File: src/rtl/uart_boot_loader.sv
// Serial boot loader: receives 8N1 bytes, parses sync/load/go frames, writes
// little-endian 32-bit words to RAM and holds the CPU in reset until 'G'.
module uart_boot_loader #(
    parameter int unsigned CLKS_PER_BIT = 417,
    parameter int unsigned ADDR_WIDTH   = 14
) (
    input  logic                  clk_48mhz,
    input  logic                  reset,
    input  logic                  rx_in,
    output logic [ADDR_WIDTH-1:0] ram_addr,
    output logic [31:0]           ram_wdata,
    output logic                  ram_we,
    output logic                  cpu_hold,
    output logic                  busy,
    output logic                  load_ok,
    output logic                  load_err
);

    localparam int unsigned CNT_W = $clog2(CLKS_PER_BIT);
    localparam int unsigned HALF  = CLKS_PER_BIT / 2;

    localparam logic [7:0] SYNC_BYTE = 8'hA5;
    localparam logic [7:0] CMD_LOAD  = 8'h4C;
    localparam logic [7:0] CMD_GO    = 8'h47;

    typedef enum logic [1:0] {
        RX_IDLE,
        RX_START,
        RX_DATA,
        RX_STOP
    } rx_state_t;

    typedef enum logic [3:0] {
        F_WAIT_SYNC,
        F_CMD,
        F_ADDR0,
        F_ADDR1,
        F_ADDR2,
        F_ADDR3,
        F_CNT0,
        F_CNT1,
        F_DATA,
        F_CSUM
    } frame_state_t;

    rx_state_t    rx_state, rx_next;
    frame_state_t frame_state, frame_next;

    logic             rx_s1, rx_s2, rx_d;
    logic             rx_fall_c;
    logic             rx_tick_c;
    logic [CNT_W-1:0] clk_cnt;
    logic [2:0]       bit_idx;
    logic [7:0]       rx_byte;
    logic             byte_valid;
    logic             frame_err;

    logic [23:0]           addr_buf;
    logic [31:0]           full_addr_c;
    logic [ADDR_WIDTH-1:0] word_ptr;
    logic [15:0]           word_cnt;
    logic [1:0]            byte_idx;
    logic [31:0]           wbuf;
    logic [7:0]            csum;
    logic                  unused_addr_bits;

    // Two-flop synchronizer plus one delay flop for falling-edge detection
    always_ff @(posedge clk_48mhz) begin
        if (reset) begin
            rx_s1 <= 1'b1;
            rx_s2 <= 1'b1;
            rx_d  <= 1'b1;
        end else begin
            rx_s1 <= rx_in;
            rx_s2 <= rx_s1;
            rx_d  <= rx_s2;
        end
    end

    assign rx_fall_c = rx_d & ~rx_s2;

    always_ff @(posedge clk_48mhz) begin
        if (reset) rx_state <= RX_IDLE;
        else       rx_state <= rx_next;
    end

    always_comb begin
        rx_next   = rx_state;
        rx_tick_c = (rx_state == RX_START) ? (clk_cnt == CNT_W'(HALF - 1))
                                           : (clk_cnt == CNT_W'(CLKS_PER_BIT - 1));
        case (rx_state)
            RX_IDLE:  if (rx_fall_c) rx_next = RX_START;
            RX_START: if (rx_tick_c) rx_next = rx_s2 ? RX_IDLE : RX_DATA;
            RX_DATA:  if (rx_tick_c && bit_idx == 3'd7) rx_next = RX_STOP;
            RX_STOP:  if (rx_tick_c) rx_next = RX_IDLE;
            default:  rx_next = RX_IDLE;
        endcase
    end

    // Bit timing, shift register and byte/framing-error pulses
    always_ff @(posedge clk_48mhz) begin
        if (reset) begin
            clk_cnt    <= '0;
            bit_idx    <= '0;
            rx_byte    <= '0;
            byte_valid <= 1'b0;
            frame_err  <= 1'b0;
        end else begin
            byte_valid <= 1'b0;
            frame_err  <= 1'b0;
            if (rx_state == RX_IDLE || rx_tick_c) clk_cnt <= '0;
            else                                  clk_cnt <= clk_cnt + CNT_W'(1);
            if (rx_state == RX_START) bit_idx <= '0;
            if (rx_state == RX_DATA && rx_tick_c) begin
                rx_byte <= {rx_s2, rx_byte[7:1]};
                bit_idx <= bit_idx + 3'd1;
            end
            if (rx_state == RX_STOP && rx_tick_c) begin
                byte_valid <= rx_s2;
                frame_err  <= ~rx_s2;
            end
        end
    end

    assign full_addr_c      = {rx_byte, addr_buf};
    assign unused_addr_bits = ^{full_addr_c[1:0], full_addr_c[31:ADDR_WIDTH+2]};

    always_ff @(posedge clk_48mhz) begin
        if (reset) frame_state <= F_WAIT_SYNC;
        else       frame_state <= frame_next;
    end

    always_comb begin
        frame_next = frame_state;
        if (frame_err) begin
            frame_next = F_WAIT_SYNC;
        end else if (byte_valid) begin
            case (frame_state)
                F_WAIT_SYNC: if (rx_byte == SYNC_BYTE) frame_next = F_CMD;
                F_CMD:       frame_next = (rx_byte == CMD_LOAD) ? F_ADDR0 : F_WAIT_SYNC;
                F_ADDR0:     frame_next = F_ADDR1;
                F_ADDR1:     frame_next = F_ADDR2;
                F_ADDR2:     frame_next = F_ADDR3;
                F_ADDR3:     frame_next = F_CNT0;
                F_CNT0:      frame_next = F_CNT1;
                F_CNT1:      frame_next = ({rx_byte, word_cnt[7:0]} == 16'd0) ? F_CSUM : F_DATA;
                F_DATA:      if (byte_idx == 2'd3 && word_cnt == 16'd1) frame_next = F_CSUM;
                F_CSUM:      frame_next = F_WAIT_SYNC;
                default:     frame_next = F_WAIT_SYNC;
            endcase
        end
    end

    // Frame datapath: address/count capture, word assembly, RAM write, status
    always_ff @(posedge clk_48mhz) begin
        if (reset) begin
            ram_addr  <= '0;
            ram_wdata <= '0;
            ram_we    <= 1'b0;
            cpu_hold  <= 1'b1;
            busy      <= 1'b0;
            load_ok   <= 1'b0;
            load_err  <= 1'b0;
            addr_buf  <= '0;
            word_ptr  <= '0;
            word_cnt  <= '0;
            byte_idx  <= '0;
            wbuf      <= '0;
            csum      <= '0;
        end else begin
            ram_we <= 1'b0;
            busy   <= (frame_next != F_WAIT_SYNC);
            if (frame_err) begin
                load_err <= 1'b1;
            end else if (byte_valid) begin
                case (frame_state)
                    F_CMD: begin
                        if (rx_byte == CMD_LOAD) begin
                            load_ok  <= 1'b0;
                            load_err <= 1'b0;
                            csum     <= '0;
                            byte_idx <= '0;
                            cpu_hold <= 1'b1;
                        end else if (rx_byte == CMD_GO) begin
                            cpu_hold <= 1'b0;
                        end else begin
                            load_err <= 1'b1;
                        end
                    end
                    F_ADDR0: addr_buf[7:0]   <= rx_byte;
                    F_ADDR1: addr_buf[15:8]  <= rx_byte;
                    F_ADDR2: addr_buf[23:16] <= rx_byte;
                    F_ADDR3: word_ptr        <= full_addr_c[ADDR_WIDTH+1:2];
                    F_CNT0:  word_cnt[7:0]   <= rx_byte;
                    F_CNT1:  word_cnt[15:8]  <= rx_byte;
                    F_DATA: begin
                        wbuf[{byte_idx, 3'b000} +: 8] <= rx_byte;
                        csum     <= csum + rx_byte;
                        byte_idx <= byte_idx + 2'd1;
                        if (byte_idx == 2'd3) begin
                            ram_we    <= 1'b1;
                            ram_addr  <= word_ptr;
                            ram_wdata <= {rx_byte, wbuf[23:0]};
                            word_ptr  <= word_ptr + ADDR_WIDTH'(1);
                            word_cnt  <= word_cnt - 16'd1;
                        end
                    end
                    F_CSUM: begin
                        if (rx_byte == csum) load_ok  <= 1'b1;
                        else                 load_err <= 1'b1;
                    end
                    default: ;
                endcase
            end
        end
    end

endmodule

File: config.mk
export PLATFORM = ihp-sg13g2
export DESIGN_NAME = uart_boot_loader
export DESIGN_NICKNAME = d
export VERILOG_FILES = /design/src/rtl/uart_boot_loader.sv
export SDC_FILE = /design/constraint.sdc
export NUM_CORES = 1
export LEC_CHECK = 0
export ABC_AREA = 1
export BUFFER_PORTS_ARGS = -buffer_cell sg13g2_buf_2
export CAP_MARGIN = 20
export CORE_UTILIZATION = 60
export CTS_CLUSTER_DIAMETER = 60
export CTS_CLUSTER_SIZE = 7
export DETAILED_ROUTE_END_ITERATION = 10
export GPL_TIMING_DRIVEN = 0
export PLACE_DENSITY = 0.86
export SLEW_MARGIN = 0
export SYNTH_ARGS = -nofsm -noshare
export SYNTH_HDL_FRONTEND = slang
export SYNTH_SLANG_ARGS = --single-unit
File: constraint.sdc
create_clock -name clk_48mhz -period 2.01 [get_ports clk_48mhz]
set_clock_uncertainty 0.2 [all_clocks]
set_input_delay 0.3015 -clock clk_48mhz [delete_from_list [all_inputs] [get_ports clk_48mhz]]
set_output_delay 0.3015 -clock clk_48mhz [all_outputs]
set_load 0.01 [all_outputs]
# Word level (Yosys, flattened, before mapping)
# Index checks and enable logic that the tools add are counted.
# totals
regBits	170
word_cells	141
# op_classes
mux	38
n_eq_ne	30
bitwise_logic	6
shift	2
n_reduce_logical	33
addsub	7
# op_table
operator	count
$pmux 8 s2	3
$pmux 4 s9	1
$bwmux 32	1
$reduce_and 4->1	8
$shift 8x7->32 const A	1
$shiftx 8x7->32	1
$pmux 14 s2	1
$eq 16x1->1 const B	1
$eq 4x3->1 const B	4
$eq 8x7->1 const B	2
$logic_not 16->1	1
$mux 16	1
$mux 4	4
$reduce_bool 2->1	8
$sub 16x1->16 const B	1
$add 14x1->14 const B	1
$mux 14	1
$mux 2	7
$ne 2x2->1 const B	7
$mux 1	12
$add 9x1->9 const B	1
$eq 9x8->1 const B	1
$eq 9x9->1 const B	1
$reduce_and 3->1	3
other kinds (30)	44

# Longest topological paths before layout
# Gate-level depths: netlist of the first run.
# depth
ltp_word	7
depth_mapped	14
mapped_depth_nobuf	14

# Least setup slack after synthesis of the first run
# OpenSTA, ideal clock, no wires.
# synth_path
path_kind	reg2reg
from	register word_cnt[0]
to	register word_cnt[13]
setup_slack_ns	0.410
stages_incl_launch_ff	15
arrival_ns	1.277
synth_period_minus_slack_ns	1.600
required_time_ns	1.687
setup_time_ns	0.123
n_path_buf	0
cell_sequence	dfrbpq_1 nor2_2 nand3_1 nor2_2 nand2_2 nor3_2 nand2_2 nor2_2 nand2_2 nor2_2 inv_2 o21ai_1 nand2_1 nand2_2 a21oi_2
# synth_via
elab_chain_cells	3
# synth_lines
item	line_no	rtl
from (decl)	61	logic [15:0] word_cnt;
from (signal assigned)	194	F_CNT0: word_cnt[7:0] <= rx_byte;
from (signal assigned)	205	word_cnt <= word_cnt - 16'd1;
$sub 16x1->16	205	
$mux 16	200	if (byte_idx == 2'd3) begin
$pmux 8 s2	176	case (frame_state)
# No other way between the ends. The select of a mux whose other input is x is not followed.
# A chain may end at the register's enable or synchronous reset.

# Final worst setup path of the first run
# layout_path
from	register frame_state[3]
to	register word_ptr[8]
# layout_via
elab_chain_cells	3
# layout_lines
item	line_no	rtl
from (decl)	47	frame_state_t frame_state, frame_next;
from (signal assigned)	130	else frame_state <= frame_next;
$eq 4x4->1 / $eq 4x3->1 (equally long branches)	176	
$ne 2x2->1 (no source line) / $reduce_bool 2->1 (equally long branches)	--	
$reduce_and 4->1 (no source line)	--	
to (signal assigned)	193	F_ADDR3: word_ptr <= full_addr_c[ADDR_WIDTH+1:2];
to (signal assigned)	204	word_ptr <= word_ptr + ADDR_WIDTH'(1);
to (decl)	60	logic [ADDR_WIDTH-1:0] word_ptr;
# Several ways; a longest one is shown, not always the timed one.

==> results of run 1 <==
-- registers in the layout, summed over array words and instances (netlist names), 2 cells and up --
name	flops
addr_buf	14
bit_idx	3
byte_idx	2
clk_cnt	9
csum	8
frame_state	4
ram_addr	14
ram_wdata	32
rx_byte	8
rx_state	2
wbuf	24
word_cnt	16
word_ptr	14
-- cell type report --
cell class | count | share of cell area, %
inverter | 144 | 4.456
sequential | 160 | 44.05
tie | 160 | 6.526
buffer | 54 | 2.386
clock buffer | 49 | 8.453
timing repair buffer | 113 | 5.465
multi-input combinational | 563 | 28.66
-- how the worst max path moves through the flow --
| stage | start | end | cells after the start | slack (ns) |
|---|---|---|---|---|
| 6_report | frame_state[3] | word_ptr[8] | 12 | 0.10 |
| 3_5_place_dp | frame_state[1] | word_ptr[8] | 12 | -0.1 |
| 3_3_place_gp | frame_state[1] | word_ptr[8] | 10 | 0.13 |
| 2_1_floorplan | word_cnt[0] | word_cnt[13] | 14 | 0.41 |
| 4_1_cts | frame_state[1] | word_ptr[8] | 12 | 0.02 |
| 5_1_grt | frame_state[3] | wbuf[15] | 10 | 0.002 |
-- per-stage QoR --
step / worst slack, ns / setup TNS [ns]
floorplan: 0.4099 / 0
global placement: 0.1260 / 0
detailed placement: -0.09790 / -0.7246
CTS: 0.02087 / 0
global route: 0.001678 / 0
finish: 0.1022 / 0
-- power by group --
part / internal, mW / switching, mW
combinational: 0.0276 / 0.107
sequential: 4.31 / 0.00298
clock: 2.36 / 1.05
-- metal layers --
layer | vias to the layer above | part of all wire (%) | global-route usage (%) | wire length [um]
Metal1 | 3669 | - | - | -
Metal2 | 3416 | 51 | 29.95 | 15380
Metal3 | 385 | 40 | 16.25 | 12160
Metal4 | 8 | 8.5 | 0.8793 | 2559
Metal5 | - | 0.13 | 0 | 38
-- timing repair --
item	4_1_cts	5_1_grt
resized for setup	4	19
hold endpoints to repair	2	0
endpoints found under the setup margin	14	51
hold buffers	3	0
pin swaps	0	4
setup buffers	0	5
-- synth_stat cells, types with 4 or more instances --
cell | n | area share [%]
a21oi_1 | 160 | 10
dfrbpq_1 | 160 | 55
inv_1 | 143 | 5.5
o21ai_1 | 142 | 9.1
nand2_1 | 85 | 4.4
nor2_1 | 62 | 3.2
buf_1 | 44 | 2.3
nor3_1 | 20 | 1.3
nand3_1 | 16 | 1.0
a221oi_1 | 10 | 1.0
buf_2 | 9 | 0.58
nand2b_1 | 8 | 0.51
nor4_1 | 8 | 0.62
nor2b_1 | 7 | 0.45
xor2_1 | 7 | 0.72
nand2_2 | 6 | 0.46
nand4_1 | 6 | 0.46
nor2_2 | 6 | 0.46
xnor2_1 | 5 | 0.51
a21o_1 | 4 | 0.36
nand3b_1 | 4 | 0.36
-- cell families (layout without fill, tap and decap cells) --
family	count (synthesis)	after routing	share of synthesized area (%)
buf+inv	198	360	8.560
simple gates	233	233	13.77
xor+xnor	12	12	1.232
other cells	1	160	0.05133
compound gates	318	318	20.94
flops	160	160	55.44
==> results.ini, run 1 <==
[clocking]
cts-root-buf=buf_8
clk_pin_slew_ns=0.03
htree_levels=5
clock-sinks=160
clk_latency_ns=0.37
cts_buffers=49
cts_tree=built
clock_path_buffers=3

[min_path]
min-delay-start=rx_s1
whs_path_depth=1
hold_end=rx_s2
hold_path.class=reg -> reg

[yosys]
seq_area_frac_synth_pct=55.44
ys_seq_elements=160
yosys.cell_types.count=29
synthFlopType=dfrbpq_1
avgSynthCellArea_um2=15.33
syn_area_um2=14140
ys.warnings.count=1
synthCells=922

[cells_and_area]
multi_input_area_um2=5100
fillers=965
final_core_util_pct=76.86
layout_common_cells=160 x a21oi_1, 160 x dfrbpq_1, 160 x tiehi, 142 x o21ai_1, 141 x inv_1
seq_area_um2=7838
drive_gt1_share_pct=12.07
diodes=0
final_nets=1248
area_growth_pct=25.86
final_area_um2=17790
stdcell_count=1243

[route]
wl_um=30150
ant_nets=0
wire_per_inst_um=24.25
drtIter0Drc=543
dr.pass1.iters=5
via_per_inst=6.016
num_vias=7478
drc=0

[setup_path]
crit_family=buffers and inverters
crit-reg2reg-capture=word_ptr[8]
endpoint_kind=register
reg2regPathDepth=12
crit_fanout=8
r2r_setup_slack_ns=0.10
path_class=reg -> reg
r2r-start=frame_state[3]
crit_path_frequent_cell=buf_2
cp_cell_sequence=nor2b_1 -> nand2_1 -> buf_2 -> inv_4 -> a21oi_1 -> nor2_2 -> buf_4 -> inv_1 -> buf_2 -> buf_2 -> a21o_1 -> a221oi_1
arrival_ns=1.92
crit_buf_inv=6
slowest_stage=dfrbpq_1
cp.required_ns=2.02
max_stage_delay_ns=0.21
cp-start-kind=register

[timing]
max_freq_mhz=524.2
final-hold-violation-count=0
drv_fanout=1
finalMaxSlewViolations=0
relSlewSlack_pct=77.68
setup_viol=0
final.period_utilization_pct=94.91
hold_ws_ns=0.07524
rsz0062_at_grt=false
finalCriticalPeriod_ns=1.908
worst_pin_slew_ns=0.5596

[global_routing]
grt_pass1_vias=7111
antenna_found_initial=0
grt.overflow.total=0
grtUsageTotal_pct=11.34
grt_max_degree=17
grt_pass1_wl_um=47070

[floorplanning]
start_util_pct=61.07
dieArea_um2=35530
die_x_um=188.5
nWellTaps=0
dieHeight_um=188.5
io_pins=54
core_area_um2=23150
rows=40

[place]
hpwl_um=22060
place_inst=1186
port_buffers=52
gp_congestion=0.4693
dpl-instance-area_um2=16150

[status]
violations=fanout limit
outcome=finished with violations

[pwr]
p_leak_nw=451.0
power_mw=7.858
ir_drop_uv=11550
power.density_nw_per_um2=441.6

[flow_run]
maxCapViolCount=0

(Power assumes the default switching activity.)
==> inputs of run 2 (changes only) <==
--- a/config.mk
+++ b/config.mk
@@ -5,11 +5,11 @@
 export SDC_FILE = /design/constraint.sdc
 export NUM_CORES = 1
 export LEC_CHECK = 0
-export ABC_AREA = 1
 export BUFFER_PORTS_ARGS = -buffer_cell sg13g2_buf_2
 export CAP_MARGIN = 20
+export CORE_MARGIN = 20
 export CORE_UTILIZATION = 60
-export CTS_CLUSTER_DIAMETER = 60
+export CTS_CLUSTER_DIAMETER = 40
 export CTS_CLUSTER_SIZE = 7
 export DETAILED_ROUTE_END_ITERATION = 10
 export GPL_TIMING_DRIVEN = 0
==> run 2 against run 1 <==
Net effect: the run still ends with fanout limit unresolved; sequential share of layout area fell by 2.1 points; hold slack improved by 0.010 ns; setup slack got worse by 0.013 ns; die area rose by 11%; fmax fell by 0.66%; first-iteration DRC count rose by 13%; register-to-register slack barely moved; critical path depth fell by 2; clock-buffer cell count did not move; non-clock buffer count rose by 28.
==> results.ini, run 2 <==
[yosys]
seq_area_frac_synth_pct=52.06  ; was 55.44%
yosys.cell_types.count=36  ; was 29
yosysMostFrequentCell=nand2_1
yosys-top-cells-area=dfrbpq_1 52%, nand2_1 10%, a21oi_1 6.6%, o21ai_1 3.8%, nor2_1 3.6%  ; was dfrbpq_1 55%, a21oi_1 10%, o21ai_1 9.1%, inv_1 5.5%, nand2_1 4.4%
synth_top_area_share_pct=52.06  ; was 55.44%
ys.warnings.count=1  ; unchanged
synthCells=966  ; was 922
synth_top_area_cell=dfrbpq_1  ; unchanged
syn_area_um2=15060  ; was 14140 um2
ys_seq_elements=160  ; unchanged
avgSynthCellArea_um2=15.59  ; was 15.33 um2
synth_common_cells=213 x nand2_1, 160 x dfrbpq_1, 110 x a21oi_1  ; was 160 x a21oi_1, 160 x dfrbpq_1, 143 x inv_1
synthFlopType=dfrbpq_1  ; unchanged

[pwr]
ir_drop_uv=5595  ; was 11550 uV
power_mw=7.836  ; was 7.858 mW
p_leak_nw=482.1  ; was 451.0 nW
power.density_nw_per_um2=419.5  ; was 441.6 nW/um2

[setup_path]
crit_buf_inv=3  ; was 6
slowest_stage=buf_1  ; was dfrbpq_1
cp-start-kind=register  ; unchanged
crit_family=simple AND/OR/NAND/NOR gates  ; was buffers and inverters
max_stage_delay_ns=0.23  ; was 0.21 ns
r2r_setup_slack_ns=0.09  ; was 0.10 ns
cp_cell_sequence=nand2b_2 -> nor3_2 -> buf_1 -> a21oi_1 -> nor2_2 -> buf_2 -> buf_1 -> nand2_1 -> a22oi_1 -> nor2_1  ; was nor2b_1 -> nand2_1 -> buf_2 -> inv_4 -> a21oi_1 -> nor2_2 -> buf_4 -> inv_1 -> buf_2 -> buf_2 -> a21o_1 -> a221oi_1
crit_path_frequent_cell=buf_1  ; was buf_2
cp.required_ns=2.06  ; was 2.02 ns
arrival_ns=1.97  ; was 1.92 ns
crit_fanout=8  ; unchanged
endpoint_kind=register  ; unchanged
path_class=reg -> reg  ; unchanged

[place]
place_ws_ns=-0.3311  ; was -0.09790 ns
port_buffers=53  ; was 52
gp_congestion=0.4924  ; was 0.4693
hpwl_um=24220  ; was 22060 um

[global_routing]
antenna_found_initial=0  ; unchanged
grt_pass1_vias=7438  ; was 7111
grt_pass1_wl_um=49110  ; was 47070 um
grt.overflow.total=0  ; unchanged
grtUsageTotal_pct=10.91  ; was 11.34%
grt_max_degree=17  ; unchanged

[clocking]
clk_latency_ns=0.38  ; was 0.37 ns
clock_path_buffers=3  ; unchanged
clk_pin_slew_ns=0.03  ; about the same
cts_buffers=49  ; unchanged
cts_tree=built  ; unchanged
htree_levels=5  ; unchanged
clock-sinks=160  ; unchanged
cts-root-buf=buf_8  ; unchanged

[floorplanning]
die_x_um=198.4  ; was 188.5 um
io_pins=54  ; unchanged
dieHeight_um=198.4  ; was 188.5 um
nWellTaps=0  ; unchanged
rows=41  ; was 40
dieArea_um2=39370  ; was 35530 um2
core_area_um2=24470  ; was 23150 um2
start_util_pct=61.52  ; was 61.07%

[status]
outcome=finished with violations  ; unchanged
violations=fanout limit  ; unchanged

[timing]
hold_ws_ns=0.08545  ; was 0.07524 ns
setup_viol=0  ; unchanged
relSlewSlack_pct=87.59  ; was 77.68%
worst_pin_slew_ns=0.3112  ; was 0.5596 ns
max_freq_mhz=520.7  ; was 524.2 MHz
drv_fanout=1  ; unchanged
finalCriticalPeriod_ns=1.920  ; was 1.908 ns
finalMaxSlewViolations=0  ; unchanged
setup_slack_ns=0.08956  ; was 0.1022 ns
final-hold-violation-count=0  ; unchanged
rsz0062_at_grt=false  ; unchanged
final.period_utilization_pct=95.54  ; was 94.91%

[cells_and_area]
largest_reg_flops=32  ; unchanged
area_growth_pct=24.05  ; was 25.86%
final_nets=1292  ; was 1248
largestRegisters=ram_wdata x32, wbuf x24, word_cnt x16  ; unchanged
layout_commonest_cell=nand2_1
drive_gt1_share_pct=12.74  ; was 12.07%
diodes=0  ; unchanged
layout_common_cells=212 x nand2_1, 160 x dfrbpq_1, 160 x tiehi, 110 x a21oi_1, 96 x buf_1  ; was 160 x a21oi_1, 160 x dfrbpq_1, 160 x tiehi, 142 x o21ai_1, 141 x inv_1
top_register=ram_wdata  ; unchanged

[route]
num_vias=7739  ; was 7478
dr.pass1.iters=5  ; unchanged
ant_nets=0  ; unchanged
drc=0  ; unchanged
wl_um=31990  ; was 30150 um
drtIter0Drc=612  ; was 543
via_per_inst=6.013  ; was 6.016
wire_per_inst_um=24.86  ; was 24.25 um

[min_path]
hold_path.class=reg -> reg  ; unchanged

[flow_run]
maxCapViolCount=0  ; unchanged

[run 2: cell count changes in the layout (fill, tap and decap cells not counted), sizes merged, moves of 13 or more]
cell,change
nor2,+13
inv,-115
a21oi,-51
buf,+30
nand2,+122
o21ai,-79
or2,+16
and2,+14
a22oi,+34
nand2b,+14
[run 2: final timing paths]
check                 start      endpoint  cells past startpoint
max          frame_state[2]  word_cnt[14]                     10
max reg2reg  frame_state[2]  word_cnt[14]                     10
min reg2reg           rx_s1         rx_s2                      1
min                   rx_s1         rx_s2                      1
[run 2: metrics by stage]
stage | instance area (um2) | setup TNS [ns] | util [%] | instances
3_5_place_dp | 17100 | -6.068 | 69.86 | 1234
6_report | 18680 | 0 | 76.32 | 1287
5_1_grt | 18680 | 0 | 76.32 | 1287
2_1_floorplan | 16210 | 0 | - | 1125
3_3_place_gp | 16690 | 0 | 68.20 | 1178
4_1_cts | 18640 | 0 | 76.17 | 1285
[run 2: power breakdown]
| group | total, mW | switching [mW] | internal, mW |
|---|---|---|---|
| logic | 0.119 | 0.0940 | 0.0248 |
| clock network | 3.40 | 1.04 | 2.36 |
| registers | 4.32 | 0.00224 | 4.31 |
| total | 7.84 | 1.14 | 6.70 |
[run 2: worst reg2reg max path, stage delays in order, from the launching register on]
cell and delay [ns]:
dfrbpq_1 0.21, nand2b_2 0.17, nor3_2 0.14, buf_1 0.23, a21oi_1 0.13, nor2_2 0.16
buf_2 0.13, buf_1 0.17, nand2_1 0.08, a22oi_1 0.11, nor2_1 0.05
[run 2: layout make-up]
| class | count | area [um2] |
|---|---|---|
| plain buffers | 82 | 782.0 |
| repair buffers | 113 | 956.2 |
| multi-input cells | 694 | 6280 |
| inverters | 29 | 157.9 |
| clock buffers | 49 | 1504 |
| fillers | 1041 | 5795 |
| tie cells | 160 | 1161 |
| flip-flops and latches | 160 | 7838 |
[run 2: what timing repair did]
item / 4_1_cts / 5_1_grt
gates cloned: 0 / 0
setup buffers: 1 / 0
hold buffers: 1 / 0
endpoints found under the hold margin: 1 / 0
resized for setup: 5 / 10
endpoints found under the setup margin: 36 / 29
pin swaps: 1 / 0
[run 2: per-layer routing]
| metal | up-vias | GRT usage, % | wire length, um |
|---|---|---|---|
| Metal5 | - | 0.1867 | 168 |
| Metal4 | 23 | 1.035 | 2811 |
| Metal3 | 405 | 16.23 | 13320 |
| Metal2 | 3443 | 27.63 | 15700 |
| Metal1 | 3868 | - | - |
[run 2: kinds of logic after synthesis]
kind of cell / after synthesis / share of synthesized area (%)
xor gates and xnor gates: 18 / 1.735
DFF: 160 / 52.06
buffers and inverters: 111 / 6.242
and+or+nand+nor: 443 / 24.62
other: 1 / 0.04820
muxes: 5 / 0.6025
AOI/OAI and AO/OA: 228 / 14.69
